==> src/rtl/mem_pkg.sv <==
// Shared types and defaults for the multi-cycle SRAM memory stage.
// No logic; no latency; no backpressure.
// Holds the FSM state encoding and a width helper.
package mem_pkg;

    typedef enum logic [1:0] {
        IDLE   = 2'd0,
        ACCESS = 2'd1,
        DONE   = 2'd2
    } mem_state_t;

    localparam int DEF_DATA_W      = 32;
    localparam int DEF_SRAM_DW     = 16;
    localparam int DEF_SRAM_AW     = 18;
    localparam int DEF_WAIT_CYCLES = 1;
    localparam int DEF_BEATS       = DEF_DATA_W / DEF_SRAM_DW;
    localparam int WAIT_W          = 4;

    // Counter widths must stay at least one bit even when only one value exists.
    function automatic int clog2_min1(input int v);
        return (v <= 1) ? 1 : $clog2(v);
    endfunction

endpackage

==> src/rtl/mem_beat_counter.sv <==
// Nested wait/beat counter that paces each SRAM beat of an access.
// Latency: flags are combinational from the registered counts; advances one step per enabled cycle.
// Backpressure: none; held at zero while clr is high.
module mem_beat_counter
    import mem_pkg::*;
#(
    parameter int BEATS       = DEF_BEATS,
    parameter int WAIT_CYCLES = DEF_WAIT_CYCLES,
    localparam int BEAT_W     = clog2_min1(BEATS)
) (
    input  logic              clk,
    input  logic              rst,
    input  logic              clr,
    input  logic              en,
    output logic [BEAT_W-1:0] beat,
    output logic              last_cycle,
    output logic              last_beat
);

    localparam logic [WAIT_W-1:0] WAIT_MAX = WAIT_W'(WAIT_CYCLES);
    localparam logic [BEAT_W-1:0] BEAT_MAX = BEAT_W'(BEATS - 1);

    logic [WAIT_W-1:0] wait_cnt;

    assign last_cycle = (wait_cnt == WAIT_MAX);
    assign last_beat  = (beat == BEAT_MAX);

    always_ff @(posedge clk) begin
        if (!rst || clr) begin
            wait_cnt <= '0;
            beat     <= '0;
        end else if (en) begin
            if (last_cycle) begin
                wait_cnt <= '0;
                beat     <= last_beat ? '0 : beat + 1'b1;
            end else begin
                wait_cnt <= wait_cnt + 1'b1;
            end
        end
    end

endmodule

==> src/rtl/sram_mem_stage.sv <==
// Pipeline memory stage doing loads/stores as little-endian beats on a narrow wait-stated SRAM.
// Latency: BEATS*(WAIT_CYCLES+1) access cycles after the accept cycle, then one DONE cycle.
// Backpressure: ready drops in the accept cycle and stays low until DONE; freeze = ~ready.
module sram_mem_stage
    import mem_pkg::*;
#(
    parameter int DATA_W      = DEF_DATA_W,
    parameter int SRAM_DW     = DEF_SRAM_DW,
    parameter int SRAM_AW     = DEF_SRAM_AW,
    parameter int WAIT_CYCLES = DEF_WAIT_CYCLES
) (
    input  logic               clk,
    input  logic               rst,
    input  logic               mem_r_en,
    input  logic               mem_w_en,
    input  logic [DATA_W-1:0]  alu_res,
    input  logic [DATA_W-1:0]  val_rm,
    output logic [DATA_W-1:0]  rd_data,
    output logic               ready,
    output logic [SRAM_AW-1:0] sram_addr,
    output logic [SRAM_DW-1:0] sram_dq_out,
    output logic               sram_dq_oe,
    output logic               sram_we_n,
    input  logic [SRAM_DW-1:0] sram_dq_in
);

    localparam int BEATS   = DATA_W / SRAM_DW;
    localparam int BEAT_W  = clog2_min1(BEATS);
    localparam int BEAT_SH = $clog2(BEATS);
    localparam int BYTE_SH = $clog2(DATA_W / 8);
    localparam int WA_W    = DATA_W - BYTE_SH;
    localparam int FULL_W  = WA_W + BEAT_W + SRAM_AW;

    mem_state_t         state;
    logic               op_we;
    logic [WA_W-1:0]    word_addr;
    logic [DATA_W-1:0]  wdata;
    logic [BEAT_W-1:0]  beat;
    logic               last_cycle;
    logic               last_beat;
    logic               in_access;
    logic               store_beat;
    logic [FULL_W-1:0]  full_addr;
    logic               unused_bits;

    mem_beat_counter #(
        .BEATS       (BEATS),
        .WAIT_CYCLES (WAIT_CYCLES)
    ) u_beat_counter (
        .clk        (clk),
        .rst        (rst),
        .clr        (!in_access),
        .en         (in_access),
        .beat       (beat),
        .last_cycle (last_cycle),
        .last_beat  (last_beat)
    );

    assign in_access  = (state == ACCESS);
    assign store_beat = in_access && op_we;

    // Bus is a pure decode of registered state so it is glitch-free and idle outside ACCESS.
    assign full_addr   = (FULL_W'(word_addr) << BEAT_SH) | FULL_W'(beat);
    assign sram_addr   = in_access ? full_addr[SRAM_AW-1:0] : '0;
    assign sram_dq_out = store_beat ? wdata[int'(beat)*SRAM_DW +: SRAM_DW] : '0;
    assign sram_dq_oe  = store_beat;
    // Releasing the strobe one cycle early gives address/data hold past the write edge.
    assign sram_we_n   = !(store_beat && (WAIT_CYCLES == 0 || !last_cycle));

    assign ready = (state == DONE) || (state == IDLE && !mem_r_en && !mem_w_en);

    assign unused_bits = ^{alu_res[BYTE_SH-1:0], full_addr[FULL_W-1:SRAM_AW]};

    always_ff @(posedge clk) begin
        if (!rst) begin
            state     <= IDLE;
            op_we     <= 1'b0;
            word_addr <= '0;
            wdata     <= '0;
            rd_data   <= '0;
        end else begin
            case (state)
                IDLE: begin
                    if (mem_r_en || mem_w_en) begin
                        state     <= ACCESS;
                        op_we     <= mem_w_en;
                        word_addr <= alu_res[DATA_W-1:BYTE_SH];
                        wdata     <= val_rm;
                    end
                end
                ACCESS: begin
                    if (!op_we && last_cycle) begin
                        rd_data[int'(beat)*SRAM_DW +: SRAM_DW] <= sram_dq_in;
                    end
                    if (last_cycle && last_beat) begin
                        state <= DONE;
                    end
                end
                DONE:    state <= IDLE;
                default: state <= IDLE;
            endcase
        end
    end

endmodule

==> config.mk <==
export PLATFORM = asap7
export DESIGN_NAME = sram_mem_stage
export DESIGN_NICKNAME = d
export VERILOG_FILES = /design/src/rtl/mem_pkg.sv /design/src/rtl/mem_beat_counter.sv /design/src/rtl/sram_mem_stage.sv
export SDC_FILE = /design/constraint.sdc
export NUM_CORES = 1
export LEC_CHECK = 0
export BUFFER_PORTS_ARGS = -buffer_cell BUFx2_ASAP7_75t_R
export CAP_MARGIN = 20
export CELL_PAD_IN_SITES_DETAIL_PLACEMENT = 0
export CELL_PAD_IN_SITES_GLOBAL_PLACEMENT = 1
export CORE_UTILIZATION = 40
export CORNER = BC
export CTS_CLUSTER_SIZE = 12
export DETAILED_ROUTE_END_ITERATION = 7
export PLACE_DENSITY_LB_ADDON = 0.1
export SYNTH_ARGS = -nofsm -noshare
export SYNTH_HDL_FRONTEND = slang
export SYNTH_SLANG_ARGS = --single-unit
==> constraint.sdc <==
# times in ps, capacitances in fF
create_clock -name clk -period 200 [get_ports clk]
set_input_delay 10 -clock clk [delete_from_list [all_inputs] [get_ports clk]]
set_output_delay 10 -clock clk [all_outputs]
set_load 5 [all_outputs]
==> asap7_excerpts/config.mk <==
# Some lines of asap7/config.mk
# A value set with ?= is a default, which the design's own settings replace.
export DONT_USE_CELLS          = *x1p*_ASAP7* *xp*_ASAP7*
export DONT_USE_CELLS          += SDF* ICG*
export IO_PLACER_H             ?= M4
export IO_PLACER_V             ?= M5
export MIN_ROUTING_LAYER       ?= M2
export MIN_CLK_ROUTING_LAYER   ?= M4
export MAX_ROUTING_LAYER       ?= M7
==> asap7_excerpts/tech.lef <==
# Some lines of asap7/lef/asap7_tech_1x_201209.lef
LAYER M2
  TYPE ROUTING ;
  DIRECTION HORIZONTAL ;
  WIDTH 0.018 ;
  PITCH 0.045 0.036 ;
END M2
LAYER M3
  TYPE ROUTING ;
  DIRECTION VERTICAL ;
  PITCH 0.036 ;
  WIDTH 0.018 ;
END M3
LAYER M4
  TYPE ROUTING ;
  DIRECTION HORIZONTAL ;
  PITCH 0.048 ;
  WIDTH 0.024 ;
END M4
LAYER M5
  TYPE ROUTING ;
  DIRECTION VERTICAL ;
  PITCH 0.048 ;
  WIDTH 0.024 ;
END M5
LAYER M6
  TYPE ROUTING ;
  DIRECTION HORIZONTAL ;
  PITCH 0.064 ;
  WIDTH 0.032 ;
END M6
LAYER M7
  TYPE ROUTING ;
  DIRECTION VERTICAL ;
  PITCH 0.064 ;
  WIDTH 0.032 ;
  TYPE ROUTING ;
  DIRECTION VERTICAL ;
END M7
# Some lines of asap7/lef/asap7sc7p5t_28_R_1x_220121a.lef
SITE asap7sc7p5t
  CLASS CORE ;
  SIZE 0.054 BY 0.270 ;
END asap7sc7p5t
==> asap7_excerpts/setRC.tcl <==
# Some lines of asap7/setRC.tcl
# Resistance in kohm and capacitance in fF, per um of wire. Final timing uses extracted values instead.
set_layer_rc -layer M2 -resistance 4.62311E-02 -capacitance 1.84542E-01
set_layer_rc -layer M3 -resistance 3.63251E-02 -capacitance 1.53955E-01
set_layer_rc -layer M4 -resistance 2.03083E-02 -capacitance 1.89434E-01
set_layer_rc -layer M5 -resistance 1.93005E-02 -capacitance 1.71593E-01
set_layer_rc -layer M6 -resistance 1.18619E-02 -capacitance 1.76146E-01
set_layer_rc -layer M7 -resistance 1.25311E-02 -capacitance 1.47030E-01
set_wire_rc -signal -resistance 3.23151E-02 -capacitance 1.73323E-01
set_wire_rc -clock -resistance 5.13971E-02 -capacitance 1.44549E-01
==> asap7_excerpts/cells.lib <==
/* Parts of the Liberty data used for synthesis and timing (excerpt, values as in the source).
   Cells: for some kinds of gate, the type with the most total area after synthesis of the first
   run. It also covers part of the worst setup path after synthesis of the first run. Delay tables
   are given for some arcs of that path. Units and nominal conditions, the same in each file, are
   given once. Other cells, attributes and tables are omitted. */
/* asap7/lib/NLDM/asap7sc7p5t_AO_RVT_FF_nldm_211120.lib.gz */
library (asap7sc7p5t_AO_RVT_FF_nldm_211120) {
  delay_model : table_lookup;
  capacitive_load_unit (1,ff);
  leakage_power_unit : "1pW";
  time_unit : "1ps";
  voltage_unit : "1V";
  nom_temperature : 0;
  nom_voltage : 0.77;
  operating_conditions (PVT_0P77V_0C) {
    process : 1;
    temperature : 0;
    voltage : 0.77;
  }
  cell (AOI21x1_ASAP7_75t_R) {
    area : 0.11664;
    leakage_power () {
      value : 80.7926;
    }
    pin (Y) {
      direction : output;
      function : "(!A1 * !B) + (!A2 * !B)";
    }
    pin (A1) {
      direction : input;
      capacitance : 1.23979;
    }
    pin (A2) {
      direction : input;
      capacitance : 1.08977;
    }
    pin (B) {
      direction : input;
      capacitance : 1.24162;
    }
  }
}
/* asap7/lib/NLDM/asap7sc7p5t_OA_RVT_FF_nldm_211120.lib.gz */
library (asap7sc7p5t_OA_RVT_FF_nldm_211120) {
  lu_table_template (delay_template_7x7_x1) {
    variable_1 : input_net_transition;
    variable_2 : total_output_net_capacitance;
  }
  cell (OA211x2_ASAP7_75t_R) {
    area : 0.11664;
    leakage_power () {
      value : 109.87;
    }
    pin (Y) {
      direction : output;
      function : "(A1 * B * C) + (A2 * B * C)";
    }
    pin (A1) {
      direction : input;
      capacitance : 0.541166;
    }
    pin (A2) {
      direction : input;
      capacitance : 0.570419;
    }
    pin (B) {
      direction : input;
      capacitance : 0.437017;
    }
    pin (C) {
      direction : input;
      capacitance : 0.447261;
    }
  }
  cell (OA21x2_ASAP7_75t_R) {
    area : 0.10206;
    pin (Y) {
      direction : output;
      function : "(A1 * B) + (A2 * B)";
      timing () {
        related_pin : "A1";
        timing_sense : positive_unate;
        timing_type : combinational;
        cell_rise (delay_template_7x7_x1) {
          index_1 ("5, 10, 20, 40, 80, 160, 320");
          index_2 ("1.44, 2.88, 5.76, 11.52, 23.04, 46.08, 92.16");
          values ( \
            "15.7801, 18.3333, 22.7067, 30.6648, 46.0091, 76.4574, 137.218", \
            "17.2546, 19.8084, 24.1784, 32.1385, 47.4927, 77.9388, 138.706", \
            "20.0816, 22.6091, 26.9702, 34.9336, 50.287, 80.7305, 141.501", \
            "24.225, 26.8158, 31.2289, 39.2793, 54.6635, 85.1009, 145.87", \
            "29.7245, 32.3504, 36.7253, 44.8101, 60.2376, 90.7811, 151.581", \
            "36.7667, 39.6099, 44.1351, 52.1451, 67.4722, 97.9856, 158.933", \
            "45.6464, 48.9037, 53.8097, 61.9531, 77.3175, 107.738, 168.625" \
          );
        }
      }
    }
    pin (A1) {
      direction : input;
      capacitance : 0.618357;
    }
    pin (A2) {
      direction : input;
      capacitance : 0.64849;
    }
    pin (B) {
      direction : input;
      capacitance : 0.636321;
    }
  }
}
/* asap7/lib/NLDM/asap7sc7p5t_SIMPLE_RVT_FF_nldm_211120.lib.gz */
library (asap7sc7p5t_SIMPLE_RVT_FF_nldm_250407) {
  cell (NAND2x1_ASAP7_75t_R) {
    area : 0.08748;
    cell_leakage_power : 73.0228;
    leakage_power () {
      value : 73.0228;
    }
    pin (Y) {
      direction : output;
      function : "(!A) + (!B)";
    }
    pin (A) {
      direction : input;
      capacitance : 1.07898;
    }
    pin (B) {
      direction : input;
      capacitance : 1.08055;
    }
  }
}
/* asap7/lib/NLDM/asap7sc7p5t_SEQ_RVT_FF_nldm_220123.lib */
library (asap7sc7p5t_SEQ_RVT_FF_nldm_220123) {
  lu_table_template (delay_template_7x7) {
    variable_1 : input_net_transition;
    variable_2 : total_output_net_capacitance;
  }
  cell (DFFHQNx1_ASAP7_75t_R) {
    area : 0.2916;
    leakage_power () {
      value : 150.698;
    }
    pin (QN) {
      direction : output;
      function : "IQN";
      timing () {
        related_pin : "CLK";
        timing_sense : non_unate;
        timing_type : rising_edge;
        cell_fall (delay_template_7x7) {
          index_1 ("5, 10, 20, 40, 80, 160, 320");
          index_2 ("0.72, 1.44, 2.88, 5.76, 11.52, 23.04, 46.08");
          values ( \
            "32.221, 35.789, 41.5655, 50.4255, 65.2031, 92.4605, 145.878", \
            "33.746, 37.3171, 43.095, 51.954, 66.7169, 93.9906, 147.409", \
            "36.461, 40.0331, 45.8049, 54.6668, 69.46, 96.7046, 150.123", \
            "40.3932, 43.9543, 49.7248, 58.5865, 73.3693, 100.627, 154.045", \
            "45.564, 49.1282, 54.8955, 63.7651, 78.5317, 105.809, 159.231", \
            "52.3004, 55.8437, 61.6145, 70.4879, 85.2735, 112.537, 165.966", \
            "60.604, 64.1543, 69.9242, 78.7897, 93.5819, 120.861, 174.31" \
          );
        }
      }
    }
    pin (CLK) {
      direction : input;
      capacitance : 0.52201;
    }
    pin (D) {
      direction : input;
      capacitance : 0.62135;
    }
    ff (IQN,IQNN) {
      clocked_on : "CLK";
      next_state : "!D";
    }
  }
}
## Word-level counts from Yosys, hierarchy flattened

Index checks and enable logic that the tools add are counted.

| storage, ports and cells | value |
|---|---|
| logic and storage cells | 48 |
| bits in latches | 0 |
| output and inout port bits | 69 |
| memory bits (writable) | 0 |
| register bits after elaboration | 89 |
| memories | 0 |
| input bits | 84 |
| ROM bits | 0 |

| cells by class | value |
|---|---|
| eq/ne operators | 5 |
| bitwise operators | 1 |
| reductions and logical operators | 21 |
| multipliers | 0 |
| order comparisons | 0 |
| multiplexer cells | 8 |
| shift operators | 3 |
| divide/modulo/power cells | 0 |
| add/subtract/negate cells | 3 |

Operators with widths:

| operator | count |
|---|---|
| negator 5 -> 33 bit | 1 |
| variable shift 16 x 33 -> 32 bit (first input constant) | 1 |
| variable part select 16 x 33 -> 32 bit | 1 |
| bitwise mux 32 bit | 1 |
| variable part select 32 x 6 -> 16 bit | 1 |
| 2-to-1 mux 18 bit | 1 |
| OR 18 x 1 -> 18 bit | 1 |
| 2-to-1 mux 16 bit | 1 |
| AND reduction 2 bit | 4 |
| zero test 1 bit | 7 |
| logical AND 1 bit | 6 |
| adder 4 x 1 -> 4 bit (second input constant) | 1 |
| equality test 4 x 1 -> 1 bit (second input constant) | 1 |
| 2-to-1 mux 2 bit | 2 |
| 2-to-1 mux 4 bit | 1 |
| != test 2 x 1 -> 1 bit (second input constant) | 2 |
| one-hot mux 2 bit (2 select lines) | 1 |
| logical OR 1 bit | 3 |
| equality test 2 x 1 -> 1 bit (second input constant) | 1 |
| equality test 2 bit (second input constant) | 1 |
| zero test 2 bit | 1 |
| adder 1 bit (second input constant) | 1 |
| 2-to-1 mux 1 bit | 1 |

## Logic depth before layout (Yosys ltp)

Gate-level depths: netlist of the first run.

| depth | value |
|---|---|
| word-level depth | 4 |
| gate-level depth with buffers | 7 |
| gate-level depth less buffers | 4 |

## Modules after synthesis

Synthesis of the first run repeated with hierarchy kept, for this count alone.

| unflattened totals | value |
|---|---|
| cells, all modules | 489 |
| area, all modules | 62.854 um2 |

By module, submodules not included:

| module | cells an instance | area each (um2) | times used | sequential area each (um2) |
|---|---|---|---|---|
| sram_mem_stage | 460 | 59.195 | 1 | 24.494 |
| mem_beat_counter | 29 | 3.660 | 1 | 1.458 |

## Worst setup path after synthesis of the first run

No wires, ideal clock.

| path | value |
|---|---|
| path kind | reg2reg |
| start point | register u_beat_counter.wait_cnt[0] |
| end point | register rd_data[28] |
| clock period less this slack | 165.5 ps |
| slack | 34.5 ps |
| library setup time | 15.1 ps |
| data arrival time | 150.4 ps |
| required time | 184.9 ps |
| cell stages (with the launch flop) | 7 |
| path buffers | 2 |
| cells stage by stage | DFFHQNx1 > INVx1 > AND4x1 > BUFx6f > BUFx6f > AND3x1 > OA21x2 |

| between the ends | value |
|---|---|
| longest elaborated chain between the ends | 3 |

RTL lines:

| element | line | source |
|---|---|---|
| from (decl) | mem_beat_counter.sv:23 | `logic [WAIT_W-1:0] wait_cnt;` |
| from (signal assigned) | mem_beat_counter.sv:37 | `wait_cnt <= wait_cnt + 1'b1;` |
| equality test 4 x 1 -> 1 bit | mem_beat_counter.sv:25 | `assign last_cycle = (wait_cnt == WAIT_MAX);` |
| logical AND 1 bit | sram_mem_stage.sv:92 | `if (!op_we && last_cycle) begin` |
| AND reduction 2 bit (no line) | - |  |
| to (signal, indexed assignment) | sram_mem_stage.sv:93 | `rd_data[int'(beat)*SRAM_DW +: SRAM_DW] <= sram_dq_in;` |
| to (decl) | sram_mem_stage.sv:18 | `output logic [DATA_W-1:0] rd_data,` |

No other way between the ends.
A chain may end at the register's enable or synchronous reset.

## Worst setup path after layout of the first run

| path | value |
|---|---|
| start point | register state[0] |
| end point | output port sram_dq_out[11] |

| between the ends | value |
|---|---|
| longest elaborated chain between the ends | 3 |

RTL lines:

| element | line | source |
|---|---|---|
| from (decl) | sram_mem_stage.sv:34 | `mem_state_t state;` |
| from (signal assigned) | sram_mem_stage.sv:76 | `state <= IDLE;` |
| from (signal assigned) | sram_mem_stage.sv:85 | `state <= ACCESS;` |
| from (signal assigned) | sram_mem_stage.sv:96 | `state <= DONE;` |
| equality test 2 x 1 -> 1 bit | sram_mem_stage.sv:59 | `assign in_access = (state == ACCESS);` |
| logical AND 1 bit | sram_mem_stage.sv:60 | `assign store_beat = in_access && op_we;` |
| 2-to-1 mux 16 bit | sram_mem_stage.sv:65 | `assign sram_dq_out = store_beat ? wdata[int'(beat)*SRAM_DW +: SRAM_DW] : '0;` |
| to (decl) | sram_mem_stage.sv:21 | `output logic [SRAM_DW-1:0] sram_dq_out,` |

No other way between the ends.

## Use of the excerpt's cells after synthesis of the first run

Cells by type:

| cell | count | total area (um2) |
|---|---|---|
| DFFHQNx1 | 89 | 25.952 |
| OA211x2 | 66 | 7.698 |
| NAND2x1 | 52 | 4.549 |
| AOI21x1 | 32 | 3.732 |
| OA21x2 | 34 | 3.470 |
| other types (20) | 184 | 14.551 |
| all cells | 457 | 59.953 |

## Cell delays on the worst setup path before layout of the first run

No wires, ideal clock.

| launch | value |
|---|---|
| path kind | reg2reg |
| launch clock arrival | 0.0 ps |

Arc by arc:

| cell | arc | edge in and out | input transition (ps) | fanout | load capacitance (fF) | cell delay (ps) | arrival at the output (ps) |
|---|---|---|---|---|---|---|---|
| DFFHQNx1 | CLK->QN | rise->fall | 0.0 | 6 | 4.91 | 46.3 | 46.3 |
| INVx1 | A->Y | fall->rise | 34.2 | 2 | 1.27 | 13.4 | 59.7 |
| AND4x1 | B->Y | rise->rise | 16.2 | 1 | 1.33 | 24.9 | 84.6 |
| BUFx6f | A->Y | rise->rise | 14.4 | 7 | 5.96 | 15.7 | 100.3 |
| BUFx6f | A->Y | rise->rise | 9.5 | 10 | 10.44 | 16.6 | 117.0 |
| AND3x1 | B->Y | rise->rise | 13.8 | 1 | 0.61 | 18.0 | 135.0 |
| OA21x2 | A1->Y | rise->rise | 8.7 | 1 | 0.62 | 15.4 | 150.4 |

| end of the path | value |
|---|---|
| data arrival time | 150.4 ps |
| required time | 184.9 ps |
| slack | 34.5 ps |

==> results.md, run 1 <==
- Starting Density: roughly 40%
- Gr usage total: ~8.5%
- Final Instance Area: roughly 85 um2
- Clock transition at the registers of the reported paths: 19 ps
- R2R setup slack: 11 ps
- Syn Area/Cell: between 0.1 and 0.15 um2
- Pre-antenna DRT Iters: 3
- End of the worst register-to-register path: rd_data[8]
- Post-synthesis compound-gate area fraction: between 20% and 30%
- Hold Path End: wdata[29]
- Highest clock rate: around 5 GHz
- Setup CP Type: reg -> out
- Crit share post-route: 99.7%
- Simple-Gate Fraction of Synth Area: ~18%
- P&R area growth vs syn: 41.3%
- Worst hold path type: in -> reg
- Horiz. Die Dim: 14.2 um
- Ant. Diodes: 0
- Share of cells above drive strength 1: 58.8%
- GR Util M4: 3.57%
- Slew margin rel.: ~74%
- Largest family of logic cells by synthesized area: compound AO/OA/AOI/OAI gates
- DIE AREA: between 200 and 250 um2
- Post-synthesis cell type count: 25
- Area taken by multi-input logic gates: approximately 28 um2
- Final Setup Violations: 0
- Clock skew: 2.15 ps
- Area share of the largest cell type after synthesis: between 40% and 50%
- RSZ-0062 raised after global routing: yes
- Inst Count DP: ~660
- M2 GRT Util: approximately 18%
- Instance count of the mapped netlist: around 460
- Via density: roughly 6.1
- FF+latch count, synth: 89
- Hold_sp: val_rm[29]
- Cell Pwr Density: between 15000 and 20000 nW/um2
- Reg2Reg Depth: 7
- WL final: ~1300 um
- Clock sinks: between 80 and 90
- GPL Wtd Cong: between 0.5 and 0.6
- NumNets Final: roughly 810
- Post-Syn Nets: 541
- Accumulated negative setup slack: 0 ps
- M3 global-route usage: roughly 16%
- IO Pins: roughly 150
- Final instance count without filler cells: 818
- Critical Path End Type: output pin
- Total vias in the final route: roughly 5000
- Pre-CTS setup slack: 11.8 ps
- Synthesized area: roughly 60 um2
- Hpwl dp: 886 um
- Worst-Skew Late Latency: approximately 47 ps
- WL per Instance: approximately 1.6 um
- Vias in the first global route: around 5100
- Fillers: 840
- DR DRC count: 0
- Core occupancy in the finished layout: a little under three fifths
- Pleak: 54.9 nW
- CTS tree: built
- Biggest area consumer among synthesized cells: DFFHQNx1
- Status: complete, no violations
- Data arrival, critical path: between 150 and 200 ps
- Xor/xnor share of the synthesized area: less than 1%
- I/O Buffers: approximately 140
- Core area: approximately 150 um2
- First-pass GRT wire length: 2200 um
- Top cells by area, synth: DFFHQNx1, OA211x2, NAND2x1
- ANT nets after route: 0
- Clk buf depth: 2
- Initial DRC Count: 86
- Crit path required time: between 150 and 200 ps
- Grt total ovfl: 0
- GRT busiest layer: M2
- Maximum vdd drop: about 4.6 mV
- Tmin final: between 150 and 200 ps
- Final hold viol count: 0
- Root buf cell: BUFx4
- Most frequent cells in the layout: BUFx2, DFFHQNx1, OA211x2, INVx1, NAND2x1
- Crit Path Max Fanout: 8
- Row count: 45
- Synth warnings: 1
- Final worst setup slack: about 0.56 ps
- Die Y: 14.2 um
- CP startpoint kind: flip-flop
- Final slew viol count: 0
- Setup crit start: state[0]
- Max-cap violations: 0
- Worst r2r src: state[0]
- Placed Instance Area: around 71 um2
- Largest net degree at the start of global routing: 53
- Sequential share of the synthesized area: between 40% and 50%
- Post-synthesis adder-cell area fraction: 0%
- Commonest non-fill, non-tap cell in the layout: BUFx2
- Slew @ Worst Pin: roughly 82 ps
- Register Area: ~26 um2
- Num CTS Buffers: 9
- Hold path depth: 4
- H-tree Lvls: 3
-- power breakdown --
part / internal, W / switching (W) / leakage [nW] / total (W)
clock network: 0.000151 / 0.000214 / 0.989 / 0.000364
registers: 0.000722 / 0.0000310 / 14.6 / 0.000753
logic: 0.000189 / 0.000174 / 39.3 / 0.000363
total: 0.00106 / 0.000418 / 54.9 / 0.00148
-- cell families (layout without fill, tap and decap cells) --
kind of cell | count (synthesis) | in the layout
DFF | 89 | 89
AOI/OAI and AO/OA | 150 | 150
and+or+nand+nor | 120 | 122
xor gates and xnor gates | 2 | 2
buffers and inverters | 96 | 365
-- worst max path at each step --
stage | cells past startpoint | end
after floorplan | 6 | rd_data[28]
after global placement | 5 | sram_dq_out[1]
after detailed placement | 5 | sram_dq_out[1]
after CTS | 5 | sram_dq_out[2]
after global routing | 5 | sram_dq_out[11]
final | 5 | sram_dq_out[11]
-- registers in the layout, summed over array words and instances, names as in the netlist --
signal / cells
op_we: 1
rd_data: 32
state: 2
u_beat_counter.beat: 1
u_beat_counter.wait_cnt: 4
wdata: 32
word_addr: 17
-- per-stage QoR --
step | power (W) | hold WS (ps)
2_1_floorplan | 0.00100 | 21.1
3_3_place_gp | 0.00106 | 32.4
3_5_place_dp | 0.00106 | 32.5
4_1_cts | 0.00148 | 2.23
5_1_grt | 0.00153 | 0.448
6_report | 0.00148 | 3.73
-- routing by layer --
layer / wire length, um / vias up
M1: - / 2079
M2: 509 / 2612
M3: 632 / 237
M4: 121 / 89
M5: 82 / 0
M6: 0 / 0
M7: 0 / -
-- final cells by class --
cell class                      count  share of cell area, %
Clock buffer                       14                   1.62
Multi-Input combinational cell    274                   33.0
Tap cell                           90                   3.10
Timing Repair Buffer              298                   28.7
Inverter                           53                   2.81
Sequential cell                    89                   30.7
-- Yosys cell counts --
library cell,n
AND4x2,1
BUFx3,15
OA21x2,34
INVx2,1
AND4x1,2
AOI211x1,1
BUFx4f,4
NAND2x1,52
INVx4,1
AOI21x1,32
AND2x2,1
XNOR2x2,1
NAND2x2,1
XOR2x2,1
OA211x2,66
OR3x1,3
BUFx6f,7
AND2x4,1
AO21x1,16
BUFx2,17
OAI21x1,1
INVx1,51
AND3x1,39
NOR2x1,20
DFFHQNx1,89
-- what timing repair did --
action	4_1_cts	5_1_grt
cloned	3	0
hold buffers	132	0
setup endpoints to repair	35	22
pin swaps	6	6
hold endpoints to repair	82	0
setup buffers	6	4
gates resized for setup	63	15
-- worst max-delay path, stage by stage (launching register included) --
cell and delay, ps:
DFFHQNx2 48, INVx4 7, NAND2x2 20, NOR2x2 18
OA211x2 32, BUFx6f 15
Power figures use the tool's default switching activity.
==> run 2, diff against run 1 <==
--- a/config.mk
+++ b/config.mk
@@ -13,7 +13,7 @@
 export CORNER = BC
 export CTS_CLUSTER_SIZE = 12
 export DETAILED_ROUTE_END_ITERATION = 7
-export PLACE_DENSITY_LB_ADDON = 0.1
+export PLACE_DENSITY = 0.8
 export SYNTH_ARGS = -nofsm -noshare
 export SYNTH_HDL_FRONTEND = slang
 export SYNTH_SLANG_ARGS = --single-unit
==> run 2 against run 1 <==
Against the previous run: the flow now finishes with violations (setup timing); register-to-register slack gained 3 ps; sequential share of layout area is essentially flat; critical path type unchanged; critical path depth is the same; first-iteration DRC count grew 13%; clock-buffer cell count is the same; setup slack lost 9.4 ps; sequential power is essentially flat; highest routed layer unchanged; hold slack lost 0.86 ps; flip-flop and latch count is the same; routed wire length grew 9.0%.
==> results.md, run 2 (same netlist as run 1, synthesis figures left out) <==
- Crit-path max cell delay: 54 ps
- Die Y: ~14 um
- Final worst setup slack: -8.87 ps
- First-pass GRT wire length: between 2000 and 2500 um
- CTS tree: built
- Crit share post-route: 104%
- Cell repeated most along the worst path: BUFx3
- Clock skew: slightly below 3 ps
- Clock transition at the registers of the reported paths: ~21 ps
- Core area: ~150 um2
- WL per Instance: around 1.8 um
- Commonest non-fill, non-tap cell in the layout: BUFx2
- H-tree Lvls: 3
- Row count: 45
- Crit path required time: between 150 and 200 ps
- Failing checks: setup timing
- Fillers: around 730
- Slowest cell on crit path: DFFHQNx2
- Vias in the first global route: 4983
- PnR Total Power: ~0.0016 W
- Clk buf depth: 2
- Maximum vdd drop: 5.04 mV
- P&R area growth vs syn: 41.5%
- Top delay family on crit path: flip-flops
- Slew @ Worst Pin: ~110 ps
- WL final: ~1500 um
- Final Instance Area: between 80 and 90 um2
- Clock sinks: roughly 90
- Worst path cell trace: NAND2x2 -> BUFx3 -> BUFx12f -> NOR2x1 -> BUFx3
- Status: finished, violations left
- Final slew viol count: 0
- Ant. Diodes: 0
- Setup CP Type: reg -> out
- Pre-antenna DRT Iters: 3
- DIE AREA: between 200 and 250 um2
- Root buf cell: BUFx4
- Gr usage total: around 8.8%
- Total vias in the final route: approximately 5200
- Largest net degree at the start of global routing: 52
- Horiz. Die Dim: approximately 14 um
- ANT nets after route: 0
- Share of cells above drive strength 1: approximately three fifths
- Final Hold Slack: ~2.9 ps
- IO Pins: 153
- Most frequent cells in the layout: BUFx2, DFFHQNx1, OA211x2, INVx1, NAND2x1
- Pleak: roughly 55 nW
- Cell Pwr Density: between 15000 and 20000 nW/um2
- Sum of buffers and inverters on the critical path: 3
- Num CTS Buffers: 9
- Via density: between 6 and 7
- Tmin final: about 210 ps
- Final Setup Violations: 32
- Accumulated negative setup slack: -166 ps
- Worst hold path type: in -> reg
- Slew margin rel.: 65.7%
- WL M2: around 520 um
- NumNets Final: 803
- Worst-Skew Late Latency: ~48 ps
- M4 wire length: 163 um
- CP startpoint kind: flip-flop
- Starting Density: between 40% and 50%
- Data arrival, critical path: approximately 200 ps
- Final hold viol count: 0
- Crit Path Max Fanout: 20
- Hpwl dp: 925 um
- Placed Instance Area: 70.2 um2
- DR WL M3: ~710 um
- GPL Wtd Cong: 0.593
- Area taken by multi-input logic gates: ~28 um2
- Initial DRC Count: 97
- I/O Buffers: about 140
- DR DRC count: 0
- RSZ-0062 raised after global routing: yes
- Critical Path End Type: output pin
- Largest registers: rd_data x32, wdata x32, word_addr x17
- Max-cap violations: 0
- Register Area: 26.0 um2
- Highest clock rate: 4.79 GHz
- Grt total ovfl: 0
[run 2: cell types whose count changed in the layout (fill, tap and decap cells not counted)]
cell    change
BUFx10      -2
BUFx2      -11
BUFx24      +1
BUFx3       +2
BUFx4       -1
BUFx4f      +3
BUFx6f      +2
INVx3       +1
INVx5       +1
[run 2: through the flow]
stage / std cells / utilization [%] / setup slack [ps]
after floorplan: 457 / - / 34.5
after CTS: 810 / 56.6 / -9.04
final: 814 / 57.2 / -8.87
after detailed placement: 656 / 47.4 / 17.1
after global placement: 656 / 47.4 / 20.2
after global routing: 814 / 57.2 / -15.0
[run 2: final timing paths]
| check | start | end | slack, ps | depth (start not counted) |
|---|---|---|---|---|
| min reg2reg | rd_data[9] | rd_data[9] | 49 | 2 |
| min | val_rm[30] | wdata[30] | 3 | 4 |
| max reg2reg | state[0] | rd_data[10] | 14 | 7 |
| max | state[1] | sram_addr[8] | -9 | 5 |
[run 2: what timing repair did]
action | CTS | global route
setup buffers | 4 | 3
pin swaps | 14 | 15
cloned | 2 | 0
endpoints found under the setup margin | 35 | 34
gates resized for setup | 62 | 24
hold buffers | 132 | 1
hold endpoints to repair | 82 | 1
[run 2: area by class of cell]
class	instances	share of cell area, %
clock buffers	14	2.15
repair buffers	292	28.1
multi-input cells	274	33.0
inverters	53	2.80
clock inverters	2	0.206
well taps	90	3.09
flip-flops and latches	89	30.7
[run 2: routing by layer]
metal  vias to the layer above  share of wire [%]  global-route usage, %
M1                        2069                  -                      -
M6                           0                  0                      0
M2                        2742                 36                   18.2
M7                           -                  0                      0
M5                           0                4.8                   3.31
M3                         288                 48                   17.4
M4                          82                 11                   4.43
[run 2: power breakdown]
group / leakage [nW] / total [W] / switching [W] / internal, W
combinational: 38.7 / 0.000367 / 0.000178 / 0.000189
sequential: 14.6 / 0.000753 / 0.0000319 / 0.000721
clock: 1.62 / 0.000469 / 0.000240 / 0.000229
total: 54.9 / 0.00159 / 0.000450 / 0.00114
[run 2: tightest hold or removal path, stage by stage]
cell and delay, ps:
BUFx2 10, BUFx2 12, BUFx2 12, OA211x2 21
==> run 3, diff against run 2 <==
--- a/config.mk
+++ b/config.mk
@@ -9,11 +9,11 @@
 export CAP_MARGIN = 20
 export CELL_PAD_IN_SITES_DETAIL_PLACEMENT = 0
 export CELL_PAD_IN_SITES_GLOBAL_PLACEMENT = 1
-export CORE_UTILIZATION = 40
+export CORE_UTILIZATION = 34
 export CORNER = BC
 export CTS_CLUSTER_SIZE = 12
 export DETAILED_ROUTE_END_ITERATION = 7
-export PLACE_DENSITY = 0.8
+export PLACE_DENSITY = 0.7
 export SYNTH_ARGS = -nofsm -noshare
 export SYNTH_HDL_FRONTEND = slang
 export SYNTH_SLANG_ARGS = --single-unit
==> run 3 against run 2 <==
Against the previous run: hold slack lost 0.23 ps; largest power group unchanged; register-to-register slack worse by 2 ps; the flow still finishes with violations (setup timing); clock skew barely moved; final cell count grew 1.1%; non-clock buffer count is 3 higher; critical path depth unchanged.
==> results.md, run 3 (same netlist as run 1, synthesis figures left out) <==
- Area taken by multi-input logic gates: 28.0 um2
- Ant. Diodes: 0
- Cell Pwr Density: ~20000 nW/um2
- Share of cells above drive strength 1: around three fifths
- Pre-CTS setup slack: approximately 13 ps
- DR DRC count: 0
- Highest clock rate: 4.85 GHz
- Clock Power Share: 33.2%
- Crit share post-route: 103%
- Register Area: 26.0 um2
- DIE AREA: roughly 230 um2
- NumNets Final: around 810
- Crit-path max cell delay: approximately 50 ps
- Final Setup Violations: 13
- Worst hold path type: in -> reg
- Setup crit start: state[0]
- Slew @ Worst Pin: ~150 ps
- Worst path cell trace: INVx4 -> NAND2x2 -> NOR2x2 -> OA211x2 -> BUFx6f
- Final instance count without filler cells: 823
- Status: finished, violations left
- I/O Buffers: ~140
- Placed Instance Area: slightly above 70 um2
- ANT nets after route: 0
- Switch Pwr: between 0.0004 and 0.0005 W
- Internal power component: 0.00122 W
- IO Pins: about 150
- Largest registers: rd_data x32, wdata x32, word_addr x17
- Slew margin rel.: about 52%
- Gr usage total: between 7 and 8%
- Maximum vdd drop: approximately 6 mV
- Horiz. Die Dim: 15.3 um
- P&R area growth vs syn: 42.7%
- Reg2Reg Depth: 7
- Hpwl dp: just under 1000 um
- WL final: approximately 1500 um
- Data arrival, critical path: 196 ps
- Final Instance Area: 85.6 um2
- Largest net degree at the start of global routing: between 50 and 60
- Most frequent cells in the layout: BUFx2, DFFHQNx1, OA211x2, INVx1, NAND2x1
- Sequential Power Share: 45.0%
- Row count: 48
- First-pass GRT wire length: around 2400 um
- Tmin final: around 210 ps
- Switching Share: a little over a quarter
- Crit Path Max Fanout: 8
- Clock transition at the registers of the reported paths: between 20 and 25 ps
- Setup CP Type: reg -> out
- Pleak: 55.9 nW
- Failing checks: setup timing
- End of the worst register-to-register path: rd_data[9]
- Pre-antenna DRT Iters: 4
- Sum of buffers and inverters on the critical path: 2
- Hold_sp: val_rm[27]
- Starting Density: 35.0%
- Core area: about 170 um2
- CTS tree: built
- Critical Path End Type: output pin
- Final hold viol count: 0
- Vias in the first global route: about 5000
- Fillers: approximately 900
- CP startpoint kind: flip-flop
- Clock sinks: just under 90
- GPL Wtd Cong: around 0.56
- Final worst setup slack: -6.32 ps
- H-tree Lvls: 3
- Clock skew: about 3.0 ps
- Die Y: 15.3 um
- R2R setup slack: 12 ps
- Clk buf depth: 2
- Hold path depth: 4
- Slowest cell on crit path: DFFHQNx2
- Crit path required time: roughly 190 ps
- Gate power share: 21.7%
- Inst Count DP: 664
- Final Hold Slack: 2.65 ps
- Worst-Skew Late Latency: between 40 and 50 ps
- Max-cap violations: 0
- RSZ-0062 raised after global routing: yes
- Total vias in the final route: around 5000
- Root buf cell: BUFx4
- Hold Path End: wdata[27]
- Commonest non-fill, non-tap cell in the layout: BUFx2
- Grt total ovfl: 0
- Num CTS Buffers: 9
- Initial DRC Count: ~140
- Via density: between 6 and 7
- Final slew viol count: 0
- Worst r2r src: state[0]
- Top delay family on crit path: flip-flops
- WL per Instance: between 1.5 and 2 um
==> run 3: final cells by class <==
class	instances	area share (%)
clock inverter	1	0.0852
inverter	53	2.78
tap	96	3.27
sequential	89	30.4
multi-input combinational	274	32.7
clock buffer	15	2.78
timing repair buffer	295	28.0
==> run 3: stage by stage <==
step	TNS, ps	power [W]	util, %
3_3_place_gp	0	0.00106	41.1
5_1_grt	-182	0.00171	49.9
2_1_floorplan	0	0.00100	-
4_1_cts	-54.2	0.00167	49.2
3_5_place_dp	0	0.00106	41.1
6_report	-49.0	0.00167	49.9
==> run 3: what timing repair did <==
action	4_1_cts	5_1_grt
setup buffers	6	2
gates cloned	2	1
pin swaps	9	8
gates resized for setup	43	40
setup endpoints to repair	35	34
hold endpoints to repair	82	0
hold buffers	132	0
==> run 3: power groups by stage <==
| stage | combinational (W) | clock (W) | sequential [W] |
|---|---|---|---|
| 2_1_floorplan | 0.000232 | 0 | 0.000773 |
| 3_3_place_gp | 0.000286 | 0 | 0.000776 |
| 3_5_place_dp | 0.000286 | 0 | 0.000776 |
| 4_1_cts | 0.000354 | 0.000563 | 0.000752 |
| 5_1_grt | 0.000378 | 0.000580 | 0.000755 |
| 6_report | 0.000363 | 0.000555 | 0.000753 |
==> run 3: how the worst max path moves through the flow <==
stage                                 to  slack [ps]  cells after the start
after detailed placement  sram_dq_out[1]          13                      5
final                     sram_dq_out[8]          -6                      5
after CTS                 sram_dq_out[5]          -6                      5
after floorplan              rd_data[28]          35                      6
after global placement    sram_dq_out[1]          15                      5
after global routing      sram_dq_out[8]         -13                      5
==> run 3: routing by layer <==
metal,up-vias,GRT usage [%],wire [um]
M7,-,0,0
M6,0,0,0
M5,0,2.65,56
M4,79,3.54,154
M3,294,15.2,704
M2,2649,17.1,573
M1,2075,-,-
==> run 3: worst register-to-register path, stage by stage (launching register included) <==
cell	delay [ps]
DFFHQNx2	50
INVx4	10
BUFx3	13
BUFx3	15
AND4x2	32
BUFx3	25
AND3x1	22
OA21x2	16
